**config.mk**
```make
export PLATFORM = asap7
export DESIGN_NAME = multi_cycle_adder_flat
export DESIGN_NICKNAME = d
export VERILOG_FILES = /design/src/rtl/multi_cycle_adder_pkg.sv /design/src/rtl/multi_cycle_adder_if.sv /design/src/rtl/multi_cycle_adder_chunk_adder.sv /design/src/rtl/multi_cycle_adder.sv /design/src/flat_wrapper.sv
export SDC_FILE = /design/constraint.sdc
export NUM_CORES = 1
export LEC_CHECK = 0
export ABC_AREA = 1
export BUFFER_PORTS_ARGS = -buffer_cell BUFx2_ASAP7_75t_R
export CELL_PAD_IN_SITES_DETAIL_PLACEMENT = 1
export CELL_PAD_IN_SITES_GLOBAL_PLACEMENT = 2
export CORE_MARGIN = 2
export CORE_UTILIZATION = 40
export CORNER = WC
export DETAILED_ROUTE_END_ITERATION = 8
export PLACE_DENSITY = 0.86
export SETUP_SLACK_MARGIN = 20.0
export SYNTH_ARGS = -nofsm -noshare
export SYNTH_HDL_FRONTEND = slang
export SYNTH_SLANG_ARGS = --single-unit
```
**constraint.sdc**
```tcl
# times in ps, capacitances in fF
create_clock -name clk -period 1560 [get_ports clk]
set_input_delay 312 -clock clk [delete_from_list [all_inputs] [get_ports clk]]
set_output_delay 312 -clock clk [all_outputs]
set_load 0.5 [all_outputs]
```
**src/rtl/multi_cycle_adder_pkg.sv**
```systemverilog
// Shared definitions for the chunked sequential adder: FSM state encoding,
// default geometry and a helper for sizing the slice counter.
package multi_cycle_adder_pkg;

   localparam int DEF_WIDTH = 16;
   localparam int DEF_CHUNK = 4;

   typedef enum logic [1:0] {
      ST_IDLE = 2'd0,
      ST_RUN  = 2'd1,
      ST_DONE = 2'd2
   } state_t;

   // Counter needs at least one bit even when a single slice covers the word.
   function automatic int cnt_width(input int n_slices);
      return (n_slices > 1) ? $clog2(n_slices) : 1;
   endfunction

endpackage

```
**src/rtl/multi_cycle_adder_if.sv**
```systemverilog
// Request/result bundle between a client and the multi-cycle adder.
interface multi_cycle_adder_if import multi_cycle_adder_pkg::*; #(
   parameter int WIDTH = DEF_WIDTH
) ();

   logic             start;
   logic             SUB;
   logic [WIDTH-1:0] A;
   logic [WIDTH-1:0] B;
   logic             CI;
   logic             busy;
   logic             done;
   logic [WIDTH-1:0] S;
   logic             CO;
   logic             OV;
   logic             ZF;

   modport master (
      output start, SUB, A, B, CI,
      input  busy, done, S, CO, OV, ZF
   );

   modport slave (
      input  start, SUB, A, B, CI,
      output busy, done, S, CO, OV, ZF
   );

endinterface

```
**src/rtl/multi_cycle_adder_chunk_adder.sv**
```systemverilog
// Combinational SIZE-bit ripple-carry adder slice, reused every cycle by the
// multi-cycle adder.
module chunk_adder #(
   parameter int SIZE = 4
) (
   input  logic [SIZE-1:0] A,
   input  logic [SIZE-1:0] B,
   input  logic            CI,
   output logic [SIZE-1:0] S,
   output logic            CO
);

   logic [SIZE:0] w_c;

   assign w_c[0] = CI;

   for (genvar i = 0; i < SIZE; i++) begin : g_bit
      assign S[i]     = A[i] ^ B[i] ^ w_c[i];
      assign w_c[i+1] = (A[i] & B[i]) | (w_c[i] & (A[i] ^ B[i]));
   end

   assign CO = w_c[SIZE];

endmodule

```
**src/rtl/multi_cycle_adder.sv**
```systemverilog
// Sequential adder/subtractor: WIDTH-bit operands processed CHUNK bits per
// clock through a single chunk_adder, with start/done handshake and flags.
//
// state | meaning
// IDLE  | waiting for start; result and flags hold last completed values
// RUN   | one slice added per edge, slice index in r_cnt
// DONE  | done pulse; result and flags valid; start here chains next op
module multi_cycle_adder import multi_cycle_adder_pkg::*; #(
   parameter int WIDTH = DEF_WIDTH,
   parameter int CHUNK = DEF_CHUNK
) (
   input  logic              clk,
   input  logic              rst,
   multi_cycle_adder_if.slave bus
);

   localparam int N   = WIDTH / CHUNK;
   localparam int CW  = cnt_width(N);
   localparam int MSB = WIDTH - 1;

   state_t           r_state;
   state_t           w_state_next;
   logic [CW-1:0]    r_cnt;
   logic [WIDTH-1:0] r_a;
   logic [WIDTH-1:0] r_b;
   logic [WIDTH-1:0] r_s;
   logic             r_carry;
   logic             r_co;
   logic             r_ov;
   logic             r_zf;

   logic             w_accept;
   logic             w_last;
   logic [CHUNK-1:0] w_a_slice;
   logic [CHUNK-1:0] w_b_slice;
   logic [CHUNK-1:0] w_sum;
   logic             w_cout;
   logic [WIDTH-1:0] w_s_next;

   assign w_accept = bus.start && (r_state != ST_RUN);
   assign w_last   = (r_cnt == CW'(N - 1));

   // Slice select and write-back use constant indices to keep the mux explicit.
   always_comb begin
      w_a_slice = '0;
      w_b_slice = '0;
      w_s_next  = r_s;
      for (int i = 0; i < N; i++) begin
         if (r_cnt == CW'(i)) begin
            w_a_slice                   = r_a[i*CHUNK +: CHUNK];
            w_b_slice                   = r_b[i*CHUNK +: CHUNK];
            w_s_next[i*CHUNK +: CHUNK]  = w_sum;
         end
      end
   end

   chunk_adder #(.SIZE(CHUNK)) u_chunk (
      .A  (w_a_slice),
      .B  (w_b_slice),
      .CI (r_carry),
      .S  (w_sum),
      .CO (w_cout)
   );

   always_ff @(posedge clk) begin
      if (rst) begin
         r_state <= ST_IDLE;
      end else begin
         r_state <= w_state_next;
      end
   end

   always_comb begin
      w_state_next = r_state;
      case (r_state)
         ST_IDLE: if (bus.start) w_state_next = ST_RUN;
         ST_RUN:  if (w_last)    w_state_next = ST_DONE;
         ST_DONE: w_state_next = bus.start ? ST_RUN : ST_IDLE;
         default: w_state_next = ST_IDLE;
      endcase
   end

   always_ff @(posedge clk) begin
      if (rst) begin
         r_cnt   <= '0;
         r_a     <= '0;
         r_b     <= '0;
         r_s     <= '0;
         r_carry <= 1'b0;
         r_co    <= 1'b0;
         r_ov    <= 1'b0;
         r_zf    <= 1'b0;
      end else if (w_accept) begin
         r_a     <= bus.A;
         r_b     <= bus.SUB ? ~bus.B : bus.B;
         r_carry <= bus.SUB | bus.CI;
         r_cnt   <= '0;
      end else if (r_state == ST_RUN) begin
         r_s     <= w_s_next;
         r_carry <= w_cout;
         r_cnt   <= w_last ? '0 : r_cnt + CW'(1);
         // Flags land on the same edge that enters DONE.
         if (w_last) begin
            r_co <= w_cout;
            r_ov <= (r_a[MSB] == r_b[MSB]) && (w_s_next[MSB] != r_a[MSB]);
            r_zf <= ~|w_s_next;
         end
      end
   end

   assign bus.busy = (r_state == ST_RUN);
   assign bus.done = (r_state == ST_DONE);
   assign bus.S    = r_s;
   assign bus.CO   = r_co;
   assign bus.OV   = r_ov;
   assign bus.ZF   = r_zf;

endmodule
```
**src/flat_wrapper.sv**
```systemverilog
// flat-port wrapper written by rule: the top's interface ports become plain ports
module multi_cycle_adder_flat import multi_cycle_adder_pkg::*;
#(
   parameter int WIDTH = DEF_WIDTH,
   parameter int CHUNK = DEF_CHUNK
)
  (clk, rst, bus_start, bus_SUB, bus_A, bus_B, bus_CI, bus_busy, bus_done, bus_S, bus_CO, bus_OV, bus_ZF);
  multi_cycle_adder_if #(.WIDTH(WIDTH)) bus_i ();
  input  logic clk;
  input  logic rst;
  input wire logic [$bits(bus_i.start)-1:0] bus_start;
  input wire logic [$bits(bus_i.SUB)-1:0] bus_SUB;
  input wire logic [$bits(bus_i.A)-1:0] bus_A;
  input wire logic [$bits(bus_i.B)-1:0] bus_B;
  input wire logic [$bits(bus_i.CI)-1:0] bus_CI;
  output wire logic [$bits(bus_i.busy)-1:0] bus_busy;
  output wire logic [$bits(bus_i.done)-1:0] bus_done;
  output wire logic [$bits(bus_i.S)-1:0] bus_S;
  output wire logic [$bits(bus_i.CO)-1:0] bus_CO;
  output wire logic [$bits(bus_i.OV)-1:0] bus_OV;
  output wire logic [$bits(bus_i.ZF)-1:0] bus_ZF;
  assign bus_i.start = bus_start;
  assign bus_i.SUB = bus_SUB;
  assign bus_i.A = bus_A;
  assign bus_i.B = bus_B;
  assign bus_i.CI = bus_CI;
  assign bus_busy = bus_i.busy;
  assign bus_done = bus_i.done;
  assign bus_S = bus_i.S;
  assign bus_CO = bus_i.CO;
  assign bus_OV = bus_i.OV;
  assign bus_ZF = bus_i.ZF;
  multi_cycle_adder #(.WIDTH(WIDTH), .CHUNK(CHUNK)) u_core (.clk(clk), .rst(rst), .bus(bus_i));
endmodule
```
Yosys cells after proc, flatten, opt, wreduce, memory -nomap -nowiden
Index checks and enable logic that the tools add are counted.
- bits in registers: 56
- bits in latches: 0
- bits in writable memories: 0
- memory bits (read-only): 0
- output and inout port bits: 21
- logic and storage cells: 74
- memories: 0
- add/sub/neg operators: 1
- multipliers: 0
- divide/modulo/power cells: 0
- $lt $le $gt $ge: 0
- eq/ne operators: 10
- shift operators: 0
- muxes and demuxes: 20
- bitwise operators: 23
- reductions and logical operators: 11
- operators with widths (operator ; number):
    $mux 4 ; 12
    $mux 16 ; 1
    $not 16->16 ; 1
    $reduce_or 16->1 ; 1
    $and 1x1->1 ; 8
    $xor 1x1->1 ; 8
    $eq 2x2->1 const B ; 3
    $mux 2 ; 3
    $pmux 2 s3 ; 1
    $or 1x1->1 ; 5
    $eq 2x1->1 const B ; 2
    $logic_not 2->1 ; 2
    $ne 2x1->1 const B ; 2
    $reduce_and 2->1 ; 2
    $mux 1 ; 3
    $reduce_and 3->1 ; 1
    $add 2x1->2 const B ; 1
    $logic_and 1x1->1 ; 2
    $ne 2x2->1 const B ; 1
    $reduce_bool 2->1 ; 1
    $reduce_or 2->1 ; 1
    $eq 1x1->1 ; 1
    $logic_not 1->1 ; 1
    $ne 1x1->1 ; 1
    $not 1->1 ; 1

Logic depth before layout (Yosys ltp)
Gate-level depths: netlist of the first run.
- word-level depth: 16
- depth in mapped cells: 20
- mapped depth without buffers: 19

By module
Synthesis of the first run repeated with hierarchy kept, for this count alone.
- cells, all modules: 345
- area total of the unflattened synthesis: 45.927 µm²
- by module, submodules not included (module ; instances ; cells each ; area each (µm²)):
    multi_cycle_adder ; 1 ; 333 ; 44.527
    chunk_adder ; 1 ; 12 ; 1.400

Least setup slack after synthesis of the first run
Ideal clock, no wire load.
- path type: reg-to-reg
- from: register u_core.r_cnt[1]
- to: register u_core.r_zf (netlist: u_core.bus.ZF)
- data arrival time: 800.2 ps
- required time: 1530.0 ps
- path slack: 729.9 ps
- cell stages (with the launch flop): 21
- path buffers: 2
- cell sequence: DFFHQNx1 BUFx12f NOR2x2 BUFx3 AO22x1 AO221x1 FAx1 INVx1 FAx1 INVx1 FAx1 INVx1 FAx1 INVx1 NAND3x1 NAND2x1 NOR2x1 NAND2x1 NOR2x1 NAND2x1 AOI21x1
- word-level cells in the longest chain between the ends: 16
- RTL lines (element ; line ; RTL):
    from (decl) ; multi_cycle_adder.sv:23 ; logic [CW-1:0] r_cnt;
    from (signal assigned) ; multi_cycle_adder.sv:101 ; r_cnt <= w_last ? '0 : r_cnt + CW'(1);
    $logic_not 2->1 ; multi_cycle_adder.sv:49 ; if (r_cnt == CW'(i)) begin
    $mux 4 (4 in a row) ; multi_cycle_adder.sv:49 ;
    $xor 1x1->1 ; multi_cycle_adder_chunk_adder.sv:18, multi_cycle_adder_chunk_adder.sv:19 ;
    $and 1x1->1 ; multi_cycle_adder_chunk_adder.sv:19 ; assign w_c[i+1] = (A[i] & B[i]) | (w_c[i] & (A[i] ^ B[i]));
    $or 1x1->1 ; multi_cycle_adder_chunk_adder.sv:19 ;
    $and 1x1->1 ; multi_cycle_adder_chunk_adder.sv:19 ;
    $or 1x1->1 ; multi_cycle_adder_chunk_adder.sv:19 ;
    $and 1x1->1 ; multi_cycle_adder_chunk_adder.sv:19 ;
    $or 1x1->1 ; multi_cycle_adder_chunk_adder.sv:19 ;
    $xor 1x1->1 ; multi_cycle_adder_chunk_adder.sv:18 ; assign S[i] = A[i] ^ B[i] ^ w_c[i];
    $mux 4 ; multi_cycle_adder.sv:49 ;
    $reduce_or 16->1 ; multi_cycle_adder.sv:106 ; r_zf <= ~|w_s_next;
    $logic_not 1->1 ; multi_cycle_adder.sv:106 ;
    to (signal assigned) ; multi_cycle_adder.sv:106 ;
    to (decl) ; multi_cycle_adder.sv:30 ; logic r_zf;
Parallel ways exist; a longest one is shown, timed or not.
A chain may end at the register's enable or synchronous reset.

Worst setup path after layout of the first run
Same ends and word-level chain as after synthesis.

==> impl_metrics.prom, run 1 <==
# TYPE chip_impl_metric gauge
chip_impl_info{name="outcome",value="completed"} 1
chip_impl_metric{name="clock-skew-final",unit="ps"} 11.3
chip_impl_info{name="rr_endpoint",value="u_core.bus.ZF"} 1
chip_impl_metric{name="initial_utilization",unit=""} 0.417
chip_impl_info{name="unrepaired_setup_endpoints_after_global_routing",value="no"} 1
chip_impl_metric{name="clk_slew_on_worst_s_h_paths",unit="ps"} 85
chip_impl_metric{name="wire_length_of_the_first_global_routing_pass",unit="mm"} 1.48
chip_impl_metric{name="area_growth",unit="%"} 10.8
chip_impl_metric{name="fp.dieH",unit="um"} 14.6
chip_impl_metric{name="dp_worst_setup_slack",unit="ps"} 585
chip_impl_metric{name="crit_arrival",unit="ps"} 1065
chip_impl_metric{name="final_layout_size_suffix_gt1_frac",unit=""} 0.419
chip_impl_metric{name="max_slew.worst_pin.slew",unit="ps"} 276
chip_impl_metric{name="antennaDiodeCount",unit=""} 0
chip_impl_metric{name="synth.yosys.seq_area_share",unit=""} 0.361
chip_impl_metric{name="postSynthNetCount",unit=""} 379
chip_impl_metric{name="report.final.slew_viol_count",unit=""} 0
chip_impl_info{name="clockRootBuffer",value="BUFx2"} 1
chip_impl_info{name="timing.critical_path.from_type",value="flip-flop"} 1
chip_impl_metric{name="total_of_hold_buffers_inserted_after_clock_tree_synthesis",unit=""} 0
chip_impl_metric{name="ir_worst_vdd",unit="uV"} 602
chip_impl_metric{name="grt_start_max_net_pins",unit=""} 35
chip_impl_metric{name="overflow",unit=""} 0
chip_impl_metric{name="syn-instance-count",unit=""} 338
chip_impl_metric{name="critical_path.max_fanout",unit=""} 18
chip_impl_metric{name="design.die.area",unit="um^2"} 214
chip_impl_metric{name="numCtsBuffers",unit=""} 5
chip_impl_metric{name="timing.reg2reg.setup_slack",unit="ps"} 576
chip_impl_metric{name="timing.fmax",unit="MHz"} 1020
chip_impl_metric{name="routed_wirelength_normalized_by_instance_count",unit="um"} 2.03
chip_impl_info{name="worstSetupStartpoint",value="u_core.r_cnt[1]"} 1
chip_impl_metric{name="cellPowerDensity",unit="nW/um^2"} 1490
chip_impl_info{name="post-synth-top-area-cell",value="DFFHQNx1"} 1
chip_impl_info{name="worstHoldPathType",value="flip-flop to flip-flop"} 1
chip_impl_metric{name="maxCapViolCount",unit=""} 0
chip_impl_metric{name="synth-xor-area-share",unit=""} 0.0567
chip_impl_metric{name="post-route-worst-setup-slack",unit="ps"} 576
chip_impl_metric{name="detail_route.drc_violations",unit=""} 0
chip_impl_info{name="cts_tree",value="done"} 1
chip_impl_metric{name="drt-vias-per-instance",unit=""} 6.34
chip_impl_metric{name="multi_input_comb_area",unit="um^2"} 22.6
chip_impl_metric{name="layout.area.seq",unit="um^2"} 16.3
chip_impl_metric{name="power.leakage",unit="nW"} 591
chip_impl_metric{name="number_of_storage_elements_in_the_synthesis_netlist",unit=""} 56
chip_impl_metric{name="finalSetupViolCount",unit=""} 0
chip_impl_metric{name="tns",unit="ps"} 0
chip_impl_info{name="main_combinational_cell_family_by_area_after_synthesis",value="compound AO/OA/AOI/OAI gates"} 1
chip_impl_metric{name="dpl.hpwl",unit="um"} 746
chip_impl_metric{name="router_iterations_before_antenna_repair",unit=""} 3
chip_impl_metric{name="period_minus_slack",unit="ps"} 984
chip_impl_metric{name="placeableCoreArea",unit="um^2"} 109
chip_impl_info{name="setup.worst_path.end",value="u_core.bus.ZF"} 1
chip_impl_metric{name="synth_fa_ha_area_frac",unit=""} 0.0180
chip_impl_metric{name="final_cells",unit=""} 458
chip_impl_metric{name="dp.cells",unit=""} 450
chip_impl_metric{name="cts_buffer_depth",unit=""} 2
chip_impl_info{name="end_kind",value="flip-flop"} 1
chip_impl_metric{name="htree_num_levels",unit=""} 2
chip_impl_metric{name="final_layout_fill_cell_count",unit=""} 704
chip_impl_metric{name="synth_compound_area_frac",unit=""} 0.310
chip_impl_metric{name="site_rows",unit=""} 38
chip_impl_metric{name="cts_resized",unit=""} 0
chip_impl_metric{name="total_length_of_routed_wires",unit="um"} 928
chip_impl_metric{name="synth_simple_gate_area_share",unit=""} 0.114
chip_impl_metric{name="slew-limit-headroom",unit=""} 0.137
chip_impl_metric{name="drt_iter0_drc",unit=""} 95
chip_impl_metric{name="chipWidth",unit="um"} 14.6
chip_impl_metric{name="yosysUniqueCellTypes",unit=""} 30
chip_impl_metric{name="min_period_over_period",unit=""} 0.631
chip_impl_metric{name="final_hold_viol_count",unit=""} 0
chip_impl_metric{name="global_route_usage_sum",unit=""} 0.0532
chip_impl_info{name="ys_top_cells_by_area",value="DFFHQNx1 36%, AO22x2 9.7%, INVx1 6.3%"} 1
chip_impl_metric{name="critical_path_rt",unit="ps"} 1641
chip_impl_metric{name="design.final.nets",unit=""} 422
chip_impl_metric{name="place.gp.congestion",unit=""} 0.559
chip_impl_info{name="critical_path.reg2reg.startpoint",value="u_core.r_cnt[1]"} 1
chip_impl_metric{name="synth_area",unit="um^2"} 45.3
chip_impl_info{name="worstSetupPathType",value="flip-flop to flip-flop"} 1
chip_impl_metric{name="number_of_warnings_issued_by_yosys",unit=""} 1
chip_impl_metric{name="pin_count",unit=""} 58
chip_impl_metric{name="antenna_left",unit=""} 0
chip_impl_metric{name="avgSynthCellArea",unit="um^2"} 0.134
chip_impl_metric{name="first_global_vias",unit=""} 2848
chip_impl_metric{name="cts_sinks",unit=""} 56
chip_impl_metric{name="synth_largest_type_area_fraction",unit=""} 0.361
chip_impl_metric{name="route.vias.total",unit=""} 2905
chip_impl_metric{name="cts_post_setup_buffers_inserted",unit=""} 0
chip_impl_metric{name="worst_skew_pair.late_latency",unit="ps"} 94
chip_impl_metric{name="r2r.worst_path.cells",unit=""} 19
chip_impl_metric{name="final_util",unit=""} 0.462
chip_impl_metric{name="port_buffers",unit=""} 57
## synth_stat cells (all sizes together)
cell    number
AND3         6
NAND2       17
AO21        17
AOI21        8
OR3          2
OA211        6
OA21        20
OA22         4
AND2         3
AOI22        2
AO22        40
AO221        4
INV         72
FA           4
XOR2        16
OAI21       15
BUF         25
NOR2        13
DFFHQN      56
NAND3        8
## how the worst min path moves through the flow
stage	startpoint	cells after the start	endpoint	slack (ps)
6_report	u_core.bus.CO	1	u_core.bus.CO	76
5_1_grt	u_core.bus.CO	1	u_core.bus.CO	82
3_5_place_dp	u_core.bus.CO	1	u_core.bus.CO	79
3_3_place_gp	u_core.bus.S[14]	1	u_core.bus.S[14]	78
2_1_floorplan	u_core.bus.CO	1	u_core.bus.CO	76
4_1_cts	u_core.bus.CO	1	u_core.bus.CO	77
## cells in the final DEF, fill, tap and decap left out, types with 2 or more instances in the layout
cell      count
DFFHQNx1     55
OA22x2        4
INVx2         6
OAI21x1      15
AOI21x1       8
AND2x4        2
NAND2x1      17
AND3x1        5
NOR2x1       10
AO221x1       4
NAND3x1       8
XOR2x2       16
AO22x2       30
OA21x2       20
AO22x1       10
AO21x1       17
NOR2x2        3
OA211x2       6
FAx1          4
BUFx2        66
OR3x1         2
INVx1        65
AOI22x1       2
## worst max-delay path: stages (launching register included)
cell      delay (ps)
DFFHQNx2         189
INVx5             58
NOR2x2            45
AO22x1            59
AO221x1           56
FAx1              39
INVx1             29
FAx1              35
INVx1             29
FAx1              37
INVx1             29
FAx1             164
INVx1             47
NAND3x1           32
NAND2x1           27
NOR2x1            22
NAND2x1           19
NOR2x1            19
NAND2x1           17
AOI21x1           17
## sequential cells by signal (all words and copies together), names as in the netlist
register / count
u_core.bus.CO: 1
u_core.bus.OV: 1
u_core.bus.S: 16
u_core.bus.ZF: 1
u_core.r_a: 16
u_core.r_b: 16
u_core.r_carry: 1
u_core.r_cnt: 2
u_core.r_state: 2
## report_power, final
| part | total (mW) | leakage [nW] | internal [mW] | switching [mW] |
|---|---|---|---|---|
| clock | 0.0201 | 18.6 | 0.00858 | 0.0115 |
| combinational | 0.0174 | 422 | 0.00803 | 0.00891 |
| sequential | 0.0372 | 151 | 0.0360 | 0.00102 |
## layout make-up
class / count / share of cell area
timing repair buffer: 61 / 0.0887
multi-input combinational: 185 / 0.451
inverter: 72 / 0.0657
sequential: 56 / 0.326
clock inverter: 2 / 0.00872
tap: 76 / 0.0442
clock buffer: 6 / 0.0160
## cells by family (layout without fill, tap and decap cells)
| family | after synthesis | count (layout) |
|---|---|---|
| compound gates | 116 | 116 |
| buf+inv | 97 | 141 |
| flops | 56 | 56 |
| simple gates | 49 | 49 |
| xor+xnor | 16 | 16 |
| fa+ha+maj | 4 | 4 |
## routing by layer
metal / vias to the layer above / wire (um) / global-route usage
M4: 37 / 67 / 0.0195
M1: 1186 / - / -
M7: - / 0 / 0
M3: 112 / 415 / 0.101
M5: 0 / 54 / 0.0213
M2: 1570 / 390 / 0.119
M6: 0 / 0 / 0
## stage by stage
step | hold slack, ps | power, mW | area, um^2
floorplan | 75.6 | 0.0534 | 45.3
global placement | 77.8 | 0.0559 | 48.9
detailed placement | 79.3 | 0.0560 | 48.9
CTS | 77.2 | 0.0753 | 50.2
global route | 81.6 | 0.0773 | 50.2
finish | 75.6 | 0.0747 | 50.2
No activity file was read; power rests on OpenSTA's default activity.
==> run 2, diff against run 1 <==
ABC_AREA = 0   (was 1)
CORE_UTILIZATION = 33   (was 40)
PLACE_DENSITY = 0.78   (was 0.86)
clock period = 896 ps   (was 1560 ps; I/O delays follow)
==> run 2 against run 1 <==
Compared with the run above:
- via count down 4.2%
- clock power up 41%
- critical path depth down 5
- sequential share of layout area up 1.7 points
- count of clock-buffer cells in the layout up 2
- largest cell class unchanged
==> impl_metrics.prom, run 2 <==
# TYPE chip_impl_metric gauge
chip_impl_info{name="outcome",value="completed"} 1
chip_impl_info{name="layout.cells.most_common",value="BUFx2"} 1
chip_impl_info{name="worstSetupPathType",value="flip-flop to flip-flop"} 1
chip_impl_metric{name="place.gp.congestion",unit=""} 0.521
chip_impl_info{name="synth_commonest_cells",value="56 x DFFHQNx1, 52 x INVx1, 35 x BUFx2"} 1
chip_impl_metric{name="cts_resized",unit=""} 0
chip_impl_metric{name="placement.cell_area",unit="um^2"} 46.9
chip_impl_metric{name="multi_input_comb_area",unit="um^2"} 21.1
chip_impl_metric{name="hold_depth",unit=""} 1
chip_impl_metric{name="internal_power",unit="mW"} 0.0874
chip_impl_metric{name="final_hold_viol_count",unit=""} 0
chip_impl_metric{name="cts_sinks",unit=""} 56
chip_impl_metric{name="timing.fmax",unit="MHz"} 1220
chip_impl_metric{name="power_switching_share",unit=""} 0.272
chip_impl_metric{name="port_buffers",unit=""} 57
chip_impl_metric{name="final_cells",unit=""} 447
chip_impl_info{name="clockRootBuffer",value="BUFx4"} 1
chip_impl_metric{name="cellPowerDensity",unit="nW/um^2"} 2540
chip_impl_metric{name="antennaDiodeCount",unit=""} 0
chip_impl_info{name="synthFlopType",value="DFFHQNx1"} 1
chip_impl_metric{name="router_iterations_before_antenna_repair",unit=""} 4
chip_impl_metric{name="timing.critical_path.buf_inv",unit=""} 4
chip_impl_info{name="rr_endpoint",value="u_core.bus.ZF"} 1
chip_impl_info{name="unrepaired_setup_endpoints_after_global_routing",value="no"} 1
chip_impl_metric{name="detail_route.drc_violations",unit=""} 0
chip_impl_metric{name="critical_path.max_fanout",unit=""} 25
chip_impl_metric{name="critical_path_rt",unit="ps"} 981
chip_impl_info{name="timing.critical_path.from_type",value="flip-flop"} 1
chip_impl_metric{name="design.final.nets",unit=""} 405
chip_impl_metric{name="design.die.area",unit="um^2"} 239
chip_impl_info{name="path_common_cell",value="FAx1"} 1
chip_impl_metric{name="numCtsBuffers",unit=""} 5
chip_impl_metric{name="first_global_vias",unit=""} 2691
chip_impl_info{name="post-synth-top-area-cell",value="DFFHQNx1"} 1
chip_impl_metric{name="area_growth",unit="%"} 9.78
chip_impl_metric{name="min_period_over_period",unit=""} 0.916
chip_impl_metric{name="number_of_warnings_issued_by_yosys",unit=""} 1
chip_impl_metric{name="placeableCoreArea",unit="um^2"} 126
chip_impl_metric{name="worst_skew_pair.late_latency",unit="ps"} 86
chip_impl_metric{name="slew-limit-headroom",unit=""} 0.338
chip_impl_metric{name="period_minus_slack",unit="ps"} 821
chip_impl_info{name="critical-path-slowest-cell",value="DFFHQNx2"} 1
chip_impl_metric{name="postSynthNetCount",unit=""} 380
chip_impl_metric{name="dpl.hpwl",unit="um"} 714
chip_impl_metric{name="r2r.worst_path.cells",unit=""} 14
chip_impl_info{name="ys_top_cells_by_area",value="DFFHQNx1 38%, AO22x1 7.6%, OA211x2 7.5%"} 1
chip_impl_metric{name="synth_area",unit="um^2"} 43.4
chip_impl_metric{name="crit_arrival",unit="ps"} 906
chip_impl_info{name="critical_path.reg2reg.startpoint",value="u_core.r_cnt[0]"} 1
chip_impl_metric{name="avgSynthCellArea",unit="um^2"} 0.128
chip_impl_metric{name="post-route-worst-setup-slack",unit="ps"} 75.4
chip_impl_metric{name="clk_slew_on_worst_s_h_paths",unit="ps"} 42
chip_impl_metric{name="synth_largest_type_area_fraction",unit=""} 0.376
chip_impl_metric{name="pin_count",unit=""} 58
chip_impl_info{name="crit_path_cell_trace",value="BUFx3 > NAND2x1 > OA211x2 > AO21x1 > FAx1 > INVx1 > FAx1 > INVx1 > FAx1 > BUFx2 > AO21x1 > AO211x2 > OA211x2 > AO32x1"} 1
chip_impl_info{name="hp-start",value="u_core.r_b[8]"} 1
chip_impl_metric{name="maxCapViolCount",unit=""} 0
chip_impl_metric{name="total_length_of_routed_wires",unit="um"} 899
chip_impl_info{name="worstHoldPathType",value="flip-flop to flip-flop"} 1
chip_impl_metric{name="cts_buffer_depth",unit=""} 2
chip_impl_metric{name="timing.reg2reg.setup_slack",unit="ps"} 75
chip_impl_metric{name="fin_area",unit="um^2"} 47.6
chip_impl_metric{name="worst_hold_slack",unit="ps"} 78.3
chip_impl_metric{name="total_of_hold_buffers_inserted_after_clock_tree_synthesis",unit=""} 0
chip_impl_metric{name="fp.dieH",unit="um"} 15.5
chip_impl_metric{name="tns",unit="ps"} 0
chip_impl_info{name="layout_common_cells",value="64 x BUFx2, 55 x DFFHQNx1, 52 x INVx1"} 1
chip_impl_metric{name="antenna_left",unit=""} 0
chip_impl_metric{name="share_comb_of_total_power",unit=""} 0.227
chip_impl_metric{name="number_of_storage_elements_in_the_synthesis_netlist",unit=""} 56
chip_impl_metric{name="max_slew.worst_pin.slew",unit="ps"} 212
chip_impl_metric{name="syn-instance-count",unit=""} 339
chip_impl_metric{name="site_rows",unit=""} 41
chip_impl_metric{name="crit_path_max_incr_delay",unit="ps"} 165
chip_impl_metric{name="drt-vias-per-instance",unit=""} 6.23
chip_impl_metric{name="dp_worst_setup_slack",unit="ps"} 74.0
chip_impl_metric{name="ffs_w_async_s_r_synth",unit=""} 0
chip_impl_metric{name="htree_num_levels",unit=""} 2
chip_impl_metric{name="drt_iter0_drc",unit=""} 81
chip_impl_info{name="cts_tree",value="done"} 1
chip_impl_metric{name="global_route_usage_sum",unit=""} 0.0452
chip_impl_info{name="post-synth-top-count-cell",value="DFFHQNx1"} 1
chip_impl_metric{name="chipWidth",unit="um"} 15.5
chip_impl_metric{name="synth.yosys.seq_area_share",unit=""} 0.376
chip_impl_metric{name="yosysUniqueCellTypes",unit=""} 29
chip_impl_metric{name="final_util",unit=""} 0.378
chip_impl_metric{name="ir_worst_vdd",unit="uV"} 699
chip_impl_metric{name="wire_length_of_the_first_global_routing_pass",unit="mm"} 1.40
chip_impl_metric{name="post_layout_power",unit="mW"} 0.121
chip_impl_metric{name="power.share.sequential",unit=""} 0.539
chip_impl_metric{name="dp.cells",unit=""} 439
chip_impl_info{name="worstHoldEndpoint",value="u_core.r_b[8]"} 1
chip_impl_metric{name="final_layout_fill_cell_count",unit=""} 787
chip_impl_metric{name="finalSetupViolCount",unit=""} 0
chip_impl_metric{name="layout.area.seq",unit="um^2"} 16.3
chip_impl_metric{name="report.final.slew_viol_count",unit=""} 0
chip_impl_metric{name="p_sw",unit="mW"} 0.0329
chip_impl_metric{name="grt_start_max_net_pins",unit=""} 27
chip_impl_metric{name="overflow",unit=""} 0
chip_impl_metric{name="cts_post_setup_buffers_inserted",unit=""} 0
chip_impl_metric{name="power.leakage",unit="nW"} 557
chip_impl_metric{name="clock-skew-final",unit="ps"} 5.90
chip_impl_info{name="critical-path-top-delay-family",value="compound AO/OA/AOI/OAI gates"} 1
chip_impl_info{name="end_kind",value="flip-flop"} 1
chip_impl_metric{name="power_frac_clock",unit=""} 0.234
chip_impl_info{name="worstSetupStartpoint",value="u_core.r_cnt[0]"} 1
chip_impl_metric{name="routed_wirelength_normalized_by_instance_count",unit="um"} 2.01
chip_impl_metric{name="final_layout_size_suffix_gt1_frac",unit=""} 0.375
chip_impl_metric{name="route.vias.total",unit=""} 2783
chip_impl_metric{name="initial_utilization",unit=""} 0.344
==> run 2: layout make-up <==
cell class / count / share of cell area
multi-input combinational: 184 / 0.444
sequential: 56 / 0.343
timing repair buffer: 63 / 0.0967
inverter: 54 / 0.0502
tap: 82 / 0.0502
clock buffer: 8 / 0.0162
==> run 2: cells by family (layout without fill, tap and decap cells) <==
logic type                 count (synthesis)  in the layout  synth area share
AOI/OAI and AO/OA                         90             90             0.244
xor gates and xnor gates                  18             18            0.0665
adders and majority gates                  4              4            0.0188
buffers and inverters                     99            125             0.137
DFF                                       56             56             0.376
and+or+nand+nor                           72             72             0.158
==> run 2: metal layers <==
layer | track usage | routed length (um) | part of all wire
M5 | 0.0195 | 49 | 0.055
M4 | 0.0241 | 77 | 0.086
M3 | 0.0812 | 396 | 0.44
M2 | 0.0978 | 375 | 0.42
M6 | 0 | 0 | 0
M7 | 0 | 0 | 0
==> run 2: power groups by stage <==
stage               logic [mW]  registers (mW)  clock network, mW
finish                  0.0274          0.0651             0.0283
global route            0.0290          0.0654             0.0309
CTS                     0.0278          0.0652             0.0292
detailed placement      0.0277          0.0677                  0
global placement        0.0276          0.0677                  0
floorplan               0.0242          0.0667                  0
==> run 2: how the worst max path moves through the flow <==
stage               slack, ps  depth (start not counted)       endpoint
floorplan                  42                         19  u_core.bus.ZF
global placement           84                         14  u_core.bus.ZF
detailed placement         74                         14  u_core.bus.ZF
CTS                        71                         14  u_core.bus.ZF
global route               47                         14  u_core.bus.ZF
finish                     75                         14  u_core.bus.ZF
